File: src/rtl/dm_pkg.sv
// Shared encodings for the data-memory access controller: access sizes and sequencer states.
package dm_pkg;

    localparam logic [1:0] SZ_BYTE = 2'b00;
    localparam logic [1:0] SZ_HALF = 2'b01;
    localparam logic [1:0] SZ_WORD = 2'b10;

    typedef enum logic [1:0] {
        IDLE    = 2'd0,
        RMW_WR  = 2'd1,
        DBG_ACK = 2'd2
    } state_t;

endpackage

File: src/rtl/dm_lane_unit.sv
// Combinational lane logic: little-endian load select/extension and sub-word store merge.
// Size 2'b11 falls through to the word paths.
module dm_lane_unit
    import dm_pkg::*;
(
    input  logic [1:0]  size,
    input  logic        sext,
    input  logic [1:0]  lane,
    input  logic [31:0] rword,
    input  logic [31:0] wdata,
    output logic [31:0] load_data,
    output logic [31:0] merge_data
);

    logic [7:0]  byte_sel;
    logic [15:0] half_sel;

    always_comb begin
        byte_sel = rword[7:0];
        case (lane)
            2'd0:    byte_sel = rword[7:0];
            2'd1:    byte_sel = rword[15:8];
            2'd2:    byte_sel = rword[23:16];
            default: byte_sel = rword[31:24];
        endcase
        half_sel = lane[1] ? rword[31:16] : rword[15:0];

        case (size)
            SZ_BYTE: load_data = {{24{sext & byte_sel[7]}}, byte_sel};
            SZ_HALF: load_data = {{16{sext & half_sel[15]}}, half_sel};
            default: load_data = rword;
        endcase
    end

    // Merge keeps the untouched lanes of the current memory word.
    always_comb begin
        merge_data = rword;
        case (size)
            SZ_BYTE: begin
                case (lane)
                    2'd0:    merge_data[7:0]   = wdata[7:0];
                    2'd1:    merge_data[15:8]  = wdata[7:0];
                    2'd2:    merge_data[23:16] = wdata[7:0];
                    default: merge_data[31:24] = wdata[7:0];
                endcase
            end
            SZ_HALF: begin
                if (lane[1])
                    merge_data[31:16] = wdata[15:0];
                else
                    merge_data[15:0] = wdata[15:0];
            end
            default: merge_data = wdata;
        endcase
    end

endmodule

File: src/rtl/dm_access_ctrl.sv
// Arbitrates the word-only data memory between the MEM stage and a debug port; loads and word
// stores take zero cycles, sub-word stores stall one cycle for read-modify-write, debug acks next cycle.
module dm_access_ctrl
    import dm_pkg::*;
#(
    parameter int STARVE_MAX = 8,
    parameter int CNT_W      = 8
) (
    input  logic        clk,
    input  logic        rst_n,
    input  logic        cpu_req,
    input  logic        cpu_we,
    input  logic [1:0]  cpu_size,
    input  logic        cpu_sext,
    input  logic [11:0] cpu_addr,
    input  logic [31:0] cpu_wdata,
    output logic [31:0] cpu_rdata,
    output logic        cpu_stall,
    output logic        cpu_misalign,
    input  logic        dbg_req,
    input  logic        dbg_we,
    input  logic [9:0]  dbg_addr,
    input  logic [31:0] dbg_wdata,
    output logic [31:0] dbg_rdata,
    output logic        dbg_ack,
    output logic [9:0]  dm_addr,
    output logic [31:0] dm_din,
    output logic        dm_wr,
    input  logic [31:0] dm_dout
);

    state_t           state;
    logic [CNT_W-1:0] starve_cnt;
    logic [31:0]      merge_q;
    logic [9:0]       addr_q;

    logic [31:0] load_data;
    logic [31:0] merge_data;
    logic        is_sub;
    logic        force_dbg;
    logic        dbg_grant;
    logic        cpu_go;
    logic        rmw_start;
    logic        wr_int;
    logic        stall_int;

    dm_lane_unit u_lane (
        .size       (cpu_size),
        .sext       (cpu_sext),
        .lane       (cpu_addr[1:0]),
        .rword      (dm_dout),
        .wdata      (cpu_wdata),
        .load_data  (load_data),
        .merge_data (merge_data)
    );

    assign is_sub       = (cpu_size == SZ_BYTE) || (cpu_size == SZ_HALF);
    assign cpu_misalign = cpu_req &&
                          (((cpu_size == SZ_HALF) && cpu_addr[0]) ||
                           (!is_sub && (cpu_addr[1:0] != 2'b00)));

    // Debug is never granted in RMW_WR or on its own ack cycle.
    assign force_dbg = dbg_req && (starve_cnt == CNT_W'(STARVE_MAX));
    assign dbg_grant = (state == IDLE) && dbg_req && (!cpu_req || force_dbg);
    assign cpu_go    = (state != RMW_WR) && cpu_req && !cpu_misalign && !dbg_grant;
    assign rmw_start = cpu_go && cpu_we && is_sub;

    always_comb begin
        dm_addr   = cpu_addr[11:2];
        dm_din    = cpu_wdata;
        wr_int    = 1'b0;
        stall_int = 1'b0;
        if (state == RMW_WR) begin
            dm_addr = addr_q;
            dm_din  = merge_q;
            wr_int  = 1'b1;
        end else if (dbg_grant) begin
            dm_addr   = dbg_addr;
            dm_din    = dbg_wdata;
            wr_int    = dbg_we;
            stall_int = cpu_req;
        end else if (cpu_go && cpu_we) begin
            if (is_sub)
                stall_int = 1'b1;
            else
                wr_int = 1'b1;
        end
    end

    // Gating with rst_n drops an in-flight RMW write the moment reset asserts.
    assign dm_wr     = wr_int & rst_n;
    assign cpu_stall = stall_int & rst_n;
    assign cpu_rdata = load_data;

    always_ff @(posedge clk or negedge rst_n) begin
        if (!rst_n) begin
            state      <= IDLE;
            dbg_ack    <= 1'b0;
            dbg_rdata  <= '0;
            merge_q    <= '0;
            addr_q     <= '0;
            starve_cnt <= '0;
        end else begin
            dbg_ack <= dbg_grant;
            if (dbg_grant)
                dbg_rdata <= dm_dout;

            if (!dbg_req || dbg_grant)
                starve_cnt <= '0;
            else if (starve_cnt != CNT_W'(STARVE_MAX))
                starve_cnt <= starve_cnt + 1'b1;

            if (rmw_start) begin
                merge_q <= merge_data;
                addr_q  <= cpu_addr[11:2];
            end

            case (state)
                RMW_WR:  state <= IDLE;
                default: begin
                    if (dbg_grant)
                        state <= DBG_ACK;
                    else if (rmw_start)
                        state <= RMW_WR;
                    else
                        state <= IDLE;
                end
            endcase
        end
    end

endmodule

File: config.mk
export PLATFORM = asap7
export DESIGN_NAME = dm_access_ctrl
export DESIGN_NICKNAME = d
export VERILOG_FILES = /design/src/rtl/dm_pkg.sv /design/src/rtl/dm_lane_unit.sv /design/src/rtl/dm_access_ctrl.sv
export SDC_FILE = /design/constraint.sdc
export NUM_CORES = 1
export LEC_CHECK = 0
export ABC_AREA = 1
export BUFFER_PORTS_ARGS = -buffer_cell BUFx2_ASAP7_75t_R
export CORE_MARGIN = 1
export CORE_UTILIZATION = 40
export CORNER = TC
export DETAILED_ROUTE_END_ITERATION = 16
export PLACE_DENSITY = 0.62
export SYNTH_ARGS = -nofsm -noshare
export SYNTH_HDL_FRONTEND = slang
export SYNTH_HIERARCHICAL = 1
export SYNTH_MINIMUM_KEEP_SIZE = 0
export SYNTH_SLANG_ARGS = --single-unit
export TNS_END_PERCENT = 1
File: constraint.sdc
# times in ps, capacitances in fF
create_clock -name clk -period 479 [get_ports clk]
set_input_delay 23.95 -clock clk [delete_from_list [all_inputs] [get_ports clk]]
set_output_delay 23.95 -clock clk [all_outputs]
set_load 1 [all_outputs]
==> results of run 1 <==
registers in the layout (all words and copies together) (netlist names):
| signal | flops |
|---|---|
| merge_q | 32 |
| dbg_rdata | 32 |
| dbg_ack | 1 |
| state | 1 |
| starve_cnt | 8 |
| addr_q | 10 |
layout make-up:
cell class / count / area share, %
clock buffer: 10 / 0.764
clock inverter: 5 / 0.316
inverter: 120 / 3.83
multi-input combinational: 692 / 50.9
sequential: 84 / 22.2
tap: 126 / 2.57
tie: 84 / 2.57
timing repair buffer: 320 / 16.8
worst reg2reg max path: cells and delay by family (launching register included):
kind | cells | stage delay [ps]
flip-flops | 1 | 82
AND/OR/NAND/NOR | 4 | 73
buffers and inverters | 2 | 84
AO/OA/AOI/OAI | 2 | 142
metal layers:
| layer | vias to the layer above | share of wire, % | global-route usage, % |
|---|---|---|---|
| M6 | 0 | 0 | 0 |
| M7 | - | 0 | 0 |
| M3 | 577 | 49 | 21.7 |
| M1 | 3750 | - | - |
| M5 | 0 | 4.2 | 2.81 |
| M4 | 156 | 8.6 | 2.65 |
| M2 | 5320 | 38 | 24.1 |
path summary, 6_finish.rpt:
check / start / slack, ps / endpoint / cells after the start
setup reg to reg: starve_cnt[3] / 78 / merge_q[29] / 8
max in group asynchronous: rst_n / 373 / dbg_rdata[2] / 5
setup / recovery: starve_cnt[3] / 36 / dm_din[23] / 9
hold / removal: cpu_wdata[24] / 2 / merge_q[24] / 5
min in group asynchronous: rst_n / 16 / dbg_rdata[5] / 5
hold reg to reg: starve_cnt[0] / 70 / starve_cnt[0] / 1
synthesized netlist by cell type (all sizes together):
cell type	count	area (sq um)
OA21	12	1.22
TIEHI	1	0.0437
AOI21	137	16.0
OR2	1	0.0875
BUF	70	8.09
INV	120	5.47
AOI22	33	4.81
NAND3	2	0.321
DFFASRHQN	84	31.8
AO221	4	0.583
AND3	10	0.875
NOR3	42	6.74
OR3	2	0.175
OAI21	59	6.88
AND2	67	5.92
AO21	92	8.05
NAND2	122	10.7
XNOR2	2	0.321
NOR2	107	10.3
cells in the final DEF (no fill, tap or decap), types with 16 or more instances in the layout:
cell,count
NOR2x2,16
INVx1,112
NAND2x1,122
AOI22x1,33
AO21x1,92
AND2x2,66
TIEHIx1,84
BUFx2,304
DFFASRHQNx1,84
AOI21x1,137
NOR2x1,91
NOR3x1,42
OAI21x1,59
report_power, final:
part / internal, mW / switching [mW]
logic: 0.142 / 0.184
registers: 0.232 / 0.0277
clock network: 0.0465 / 0.0786
what timing repair did:
action | CTS | global route
endpoints found under the hold margin | 85 | 2
hold buffers | 68 | 2
resized for setup | 0 | 0
cell families (layout without fill, tap and decap cells):
family	after synthesis	in the layout	synth area share (%)
simple gates	353	353	29.6
compound gates	337	337	31.7
buf+inv	190	455	11.5
flops	84	84	26.9
xor+xnor	2	2	0.271
other cells	1	84	0.0370
per-stage QoR:
stage / hold slack (ps) / std cells / setup slack [ps]
floorplan: 2.79 / 1050 / 210
global placement: 42.5 / 1356 / 88.2
detailed placement: 43.6 / 1356 / 80.7
CTS: 0.187 / 1439 / 64.2
global route: 0.143 / 1441 / 27.5
finish: 2.30 / 1441 / 35.7
==> impl_metrics.ini, run 1 <==
[floorplan]
core_area_sq_um = 292
initial_core_util_pct = 40.5
std_cell_rows = 63
die_h_um = 19.2
die_w_um = 19.2
ioPinCount = 237
dieArea_sq_um = 369

[setup_path]
end_kind = output pin
worst-setup-path-type = flop to output pin
cp_cell_sequence = INVx2 -> NAND2x1 -> NOR2x1 -> AOI21x1 -> NOR2x2 -> BUFx6f -> AOI21x1 -> AOI21x1 -> BUFx2
crit_path_max_incr_delay_ps = 80
worstPathMaxFanout = 63
cp-start-kind = flop
path_common_cell = AOI21x1
path_buf_inv = 3
crit_path_top_delay_cell = DFFASRHQNx1
cp_data_required_time_ps = 455
crit_arrival_ps = 419
crit_family = flip-flops

[clocking]
clockRootBuffer = BUFx4
cts_sinks = 84
clk_pin_slew_ps = 29
clk_latency_ps = 67
htree_levels = 3
cts_setup_buffers = 0
numCtsBuffers = 9
cts_buffer_depth = 2
cts_tree = done

[synthesis]
synth_warnings = 33
syn-cell-area_sq_um = 118
synth_cell_types = 30
postSynthRegisterBits = 84
seq_area_frac_synth_pct = 26.9
avgSynthCellArea_sq_um = 0.122
netlist_instances = 967

[sta]
fmax_mhz = 2260
final-hold-violation-count = 0
finalCritPeriodShare_pct = 92.6
skew_ps = 5.44
grt_setup_unrepaired = false
fin_setup_tns_ps = 0
min_period_ps = 443
slew_headroom_pct = 18.1
slew_viol_final = 0
worst_slew_pin_slew_ps = 262
finalSetupViolCount = 0

[drt]
drt-pass1-iter-count = 4
routedWlPerCell_um = 2.22
m3WireLength_mm = 1.58
drtIter0Drc = 176
wl_mm = 3.20
via_per_inst = 6.80
drc = 0
wl_m2_mm = 1.22
wl_m4_um = 274
num_vias = 9803
drtAntennaViolNets = 0

[layout]
syn2layout_area_growth_pct = 21.0
seq_area_sq_um = 31.8
nFillCells = 1713
diodes = 0
multiInputGateArea_sq_um = 72.9
nets = 1438
final_util_pct = 49.0
fin_area_sq_um = 143
drive_gt1_share_pct = 33.5

[global_routing]
grt_max_degree = 86
grt_pass1_wl_mm = 4.89
grt_usage_pct = 10.5
grt_overflow_total = 0
grt_pass1_vias = 9230

[placed_design]
place_area_sq_um = 137
io_buffers = 236
dpl.hpwl_mm = 2.46
finalWeightedCongestion = 0.591

[outcome]
status = finished, final reports clean

[pwr]
leakage_nw = 98.6
peakVddDrop_mv = 1.30
power.total_mw = 0.712
cellPowerDensity_nw_per_um2 = 4970

[hold_path]
hold_class = input pin to flop

[flow_run]
max-cap-violations = 0
Power figures use the tool's default switching activity.
==> inputs of run 2 (changes only) <==
- MAX_ROUTING_LAYER: unset -> M5
- PLACE_DENSITY: 0.62 -> unset
- PLACE_DENSITY_LB_ADDON: unset -> 0.2
==> run 2 against run 1 <==
Against the previous run:
- the flow now finishes with violations (max-slew violations)
- worst hold slack improved by 0.66 ps
- first-iteration DRC count decreased by 8.0%
- die area unchanged
- critical endpoint is now dm_din[26]
- global-route usage up 3.0 points
- critical path depth unchanged
- sequential power about the same
- final cell count is 0.56% lower
- critical path type unchanged
==> impl_metrics.ini, run 2 (synthesis gave the netlist of run 1 again) <==
[layout]
nFillCells = 1709
drive_gt1_share_pct = 33.1
seq_area_sq_um = 31.8
final_util_pct = 48.9
diodes = 0
multiInputGateArea_sq_um = 72.9
final_cell_mix = 299 x BUFx2, 137 x AOI21x1, 122 x NAND2x1
final_cells = 1433
final_common_cell = BUFx2
reg.largest.list = dbg_rdata x32, merge_q x32, addr_q x10
syn2layout_area_growth_pct = 20.6
nets = 1430

[floorplan]
ioPinCount = 237
std_cell_rows = 63
core_area_sq_um = 292
dieArea_sq_um = 369
die_w_um = 19.2
die_h_um = 19.2
initial_core_util_pct = 40.5

[drt]
num_vias = 9727
wl_m4_um = 221
routedWlPerCell_um = 2.21
drt-pass1-iter-count = 4
drc = 0
wl_m2_mm = 1.25
wl_mm = 3.17
m3WireLength_mm = 1.55
drtIter0Drc = 162
drtAntennaViolNets = 0
via_per_inst = 6.79

[sta]
final-hold-violation-count = 0
grt_setup_unrepaired = false
finalCritPeriodShare_pct = 91.4
finalSetupViolCount = 0
slew_viol_final = 20
min_period_ps = 438
worst_slew_pin_slew_ps = 332
slew_headroom_pct = -3.70
skew_ps = 5.18
fmax_mhz = 2290
fin_setup_tns_ps = 0

[pwr]
peakVddDrop_mv = 1.30
leakage_nw = 98.2
cellPowerDensity_nw_per_um2 = 5070
power.total_mw = 0.723

[global_routing]
grt_overflow_total = 0
grt_usage_pct = 13.5
grt_pass1_wl_mm = 4.82
grt_pass1_vias = 9044
grt_max_degree = 89

[setup_path]
worstPathMaxFanout = 41
timing.rr.start = starve_cnt[3]
end_kind = output pin
cp-start-kind = flop
cp_data_required_time_ps = 455
worst-setup-path-type = flop to output pin
crit_arrival_ps = 414
setup.worst_path.start = starve_cnt[3]

[clocking]
cts_sinks = 84
clk_pin_slew_ps = 26
cts_tree = done
clockRootBuffer = BUFx4
cts_buffer_depth = 2
numCtsBuffers = 9
htree_levels = 3
clk_latency_ps = 66

[hold_path]
hold_class = input pin to flop
min_from = cpu_addr[11]

[placed_design]
dp.cells = 1354
io_buffers = 236
dpl.hpwl_mm = 2.42
finalWeightedCongestion = 0.648

[flow_run]
max-cap-violations = 0

[outcome]
status = complete, but fails checks
violations = max-slew violations
## run 2: final timing paths
path	endpoint	slack, ps	cells past startpoint
worst min register to register	merge_q[28]	71	3
min in group asynchronous	dbg_rdata[22]	8	3
worst min-delay path	addr_q[9]	3	4
worst max-delay path	dm_din[26]	41	9
worst max register to register	merge_q[23]	106	8
max in group asynchronous	starve_cnt[7]	409	3
## run 2: stage by stage
step	hold WS (ps)	setup WS [ps]	area (sq um)
finish	2.96	41.4	143
global route	0.151	29.4	143
CTS	0.389	51.4	142
detailed placement	37.5	110	136
global placement	38.4	113	136
floorplan	2.79	210	122
## run 2: worst max-delay path, stage by stage (launching register included)
cell and delay [ps]:
DFFASRHQNx1 79, INVx2 16, NAND2x1 14, NOR2x1 18
AOI21x1 25, NOR2x2 46, BUFx6f 48, AOI21x1 29
AOI21x1 14, BUFx2 22
## run 2: cell type report
type | count | area share [%]
Clock buffer | 13 | 1.12
Clock inverter | 2 | 0.123
Inverter | 120 | 3.84
Multi-Input combinational cell | 692 | 51.1
Sequential cell | 84 | 22.3
Tap cell | 126 | 2.57
Tie cell | 84 | 2.57
Timing Repair Buffer | 312 | 16.4
## run 2: layer usage
layer | share of wire, % | up-vias | track usage (%)
M7 | 0 | - | -
M6 | 0 | 0 | -
M5 | 4.6 | 0 | 3.05
M4 | 7.0 | 155 | 1.69
M3 | 49 | 551 | 21.1
M2 | 39 | 5287 | 24.6
M1 | - | 3734 | -
## run 2: repair_timing
action / 4_1_cts / 5_1_grt
setup buffers: 0 / 0
hold buffers: 60 / 4
gates resized for setup: 0 / 0
endpoints found under the hold margin: 71 / 4
## run 2: report_power, final
group          total (mW)  leakage, nW  switching [mW]  internal [mW]
Clock               0.138         2.27          0.0739         0.0642
Combinational       0.325         81.1           0.183          0.142
Sequential          0.260         14.7          0.0274          0.233
==> inputs of run 3 (changes only) <==
==> constraint.sdc (replaced) <==
# times in ps, capacitances in fF
create_clock -name clk -period 479 [get_ports clk]
set_input_delay 119.75 -clock clk [delete_from_list [all_inputs] [get_ports clk]]
set_output_delay 119.75 -clock clk [all_outputs]
set_load 1 [all_outputs]
==> run 3 against run 2 <==
Against the previous run:
- the run now ends clean
- sequential power barely moved
- sequential share of layout area rose by 0.36 points
- combinational power hardly changed
- critical path depth fell by 1
- register-to-register slack worse by 6 ps
- highest routed layer unchanged
- core utilization is 0.77 points lower
- power is 2.8% lower
- first-iteration DRC count is 43% higher
- flip-flop and latch count unchanged
- clock skew is 0.52 ps higher
- setup slack got worse by 30 ps
==> impl_metrics.ini, run 3 (synthesis gave the netlist of run 1 again) <==
[sta]
finalCritPeriodShare_pct = 97.6
hold_ws_ps = 36.3
fin_setup_tns_ps = 0
worst_slew_pin_slew_ps = 194
fmax_mhz = 2140
grt_setup_unrepaired = false
slew_headroom_pct = 39.3
final-hold-violation-count = 0
min_period_ps = 468
skew_ps = 5.69
finalSetupViolCount = 0
slew_viol_final = 0

[layout]
final_cell_mix = 236 x BUFx2, 137 x AOI21x1, 122 x NAND2x1
reg.largest.list = dbg_rdata x32, merge_q x32, addr_q x10
nFillCells = 1706
nets = 1390
diodes = 0
seq_area_sq_um = 31.8
final_util_pct = 48.1
drive_gt1_share_pct = 31.1
final_common_cell = BUFx2
syn2layout_area_growth_pct = 18.7
multiInputGateArea_sq_um = 72.9

[setup_path]
cp-start-kind = input pin
rr_endpoint = dbg_rdata[24]
cp_data_required_time_ps = 359
r2r_cells = 9
end_kind = output pin
rrSetupSlack_ps = 99
crit_arrival_ps = 348
worst-setup-path-type = input pin to output pin
timing.rr.start = starve_cnt[3]
worstPathMaxFanout = 19

[floorplan]
std_cell_rows = 63
die_w_um = 19.2
dieArea_sq_um = 369
die_h_um = 19.2
core_area_sq_um = 292
initial_core_util_pct = 40.5
ioPinCount = 237

[drt]
drt-pass1-iter-count = 5
drtAntennaViolNets = 0
drc = 0
num_vias = 9584
via_per_inst = 6.88
routedWlPerCell_um = 2.32
wl_mm = 3.23
drtIter0Drc = 232

[placed_design]
dpl.hpwl_mm = 2.51
io_buffers = 236
finalWeightedCongestion = 0.647

[hold_path]
hold_class = input pin to asynchronous set/reset pin

[flow_run]
max-cap-violations = 0

[clocking]
numCtsBuffers = 9
clockRootBuffer = BUFx4
cts_sinks = 84
clk_latency_ps = 68
cts_tree = done
clk_pin_slew_ps = 31
htree_levels = 3
ctsHoldBuffers = 0
cts_buffer_depth = 2

[pwr]
cellPowerDensity_nw_per_um2 = 5010
peakVddDrop_mv = 1.66
leakage_nw = 98.2

[global_routing]
grt_usage_pct = 13.6
grt_pass1_wl_mm = 4.84
grt_max_degree = 83
grt_overflow_total = 0
grt_pass1_vias = 8898

[outcome]
status = finished, final reports clean
==> run 3: changes by cell type in the layout (fill, tap and decap cells not counted), moves of 2 or more <==
cell | before | now
BUFx10 | 3 | 1
BUFx6f | 7 | 11
BUFx2 | 299 | 236
BUFx3 | 6 | 24
INVx4 | 0 | 3
==> run 3: worst max-delay path by stage <==
stage | slack [ps] | endpoint | startpoint
3_5_place_dp | 17 | cpu_rdata[13] | cpu_size[1]
2_1_floorplan | 63 | cpu_rdata[20] | cpu_addr[0]
4_1_cts | 0.7 | dm_din[25] | starve_cnt[0]
3_3_place_gp | 22 | cpu_rdata[8] | cpu_size[1]
5_1_grt | 0.6 | dm_din[22] | starve_cnt[1]
6_report | 11 | cpu_rdata[12] | cpu_size[1]
==> run 3: worst max-delay path, stage by stage <==
cell and delay, ps:
BUFx4 28, INVx2 19, NAND2x1 35, INVx1 20
BUFx3 48, AOI22x1 31, OAI21x1 16, BUFx2 24
==> run 3: cell type report <==
cell class              instances  area share, %
flip-flops and latches         84           22.7
clock inverters                 5          0.322
tie cells                      84           2.61
inverters                     120           3.90
repair buffers                272           15.2
clock buffers                  11          0.757
well taps                     126           2.61
multi-input cells             692           51.9
==> run 3: routing by layer <==
layer / up-vias / wire length (um) / track usage, % / part of all wire (%)
M5: 0 / 176 / 3.27 / 5.4
M1: 3655 / - / - / -
M6: 0 / 0 / - / 0
M7: - / 0 / - / 0
M4: 169 / 212 / 2.21 / 6.6
M3: 522 / 1580 / 21.4 / 49
M2: 5238 / 1270 / 24.0 / 39
==> run 3: power by group <==
group	total [mW]	internal (mW)	leakage, nW	switching [mW]
logic	0.322	0.138	81.7	0.183
registers	0.259	0.232	14.7	0.0267
clock network	0.123	0.0434	1.75	0.0795
total	0.704	0.414	98.2	0.289
==> run 3: stage by stage <==
step | setup WS, ps | total power, mW | std cells | cell area, sq um
3_3_place_gp | 21.8 | 0.584 | 1372 | 138
5_1_grt | 0.570 | 0.730 | 1394 | 141
2_1_floorplan | 63.4 | 0.496 | 1050 | 122
4_1_cts | 0.672 | 0.705 | 1392 | 140
6_report | 11.4 | 0.704 | 1394 | 141
3_5_place_dp | 16.8 | 0.585 | 1372 | 138
==> run 3: what timing repair did <==
action,in CTS,in global routing
gates cloned,0,1
endpoints found under the setup margin,24,32
pin swaps,0,2
setup buffers,4,1
resized for setup,0,3
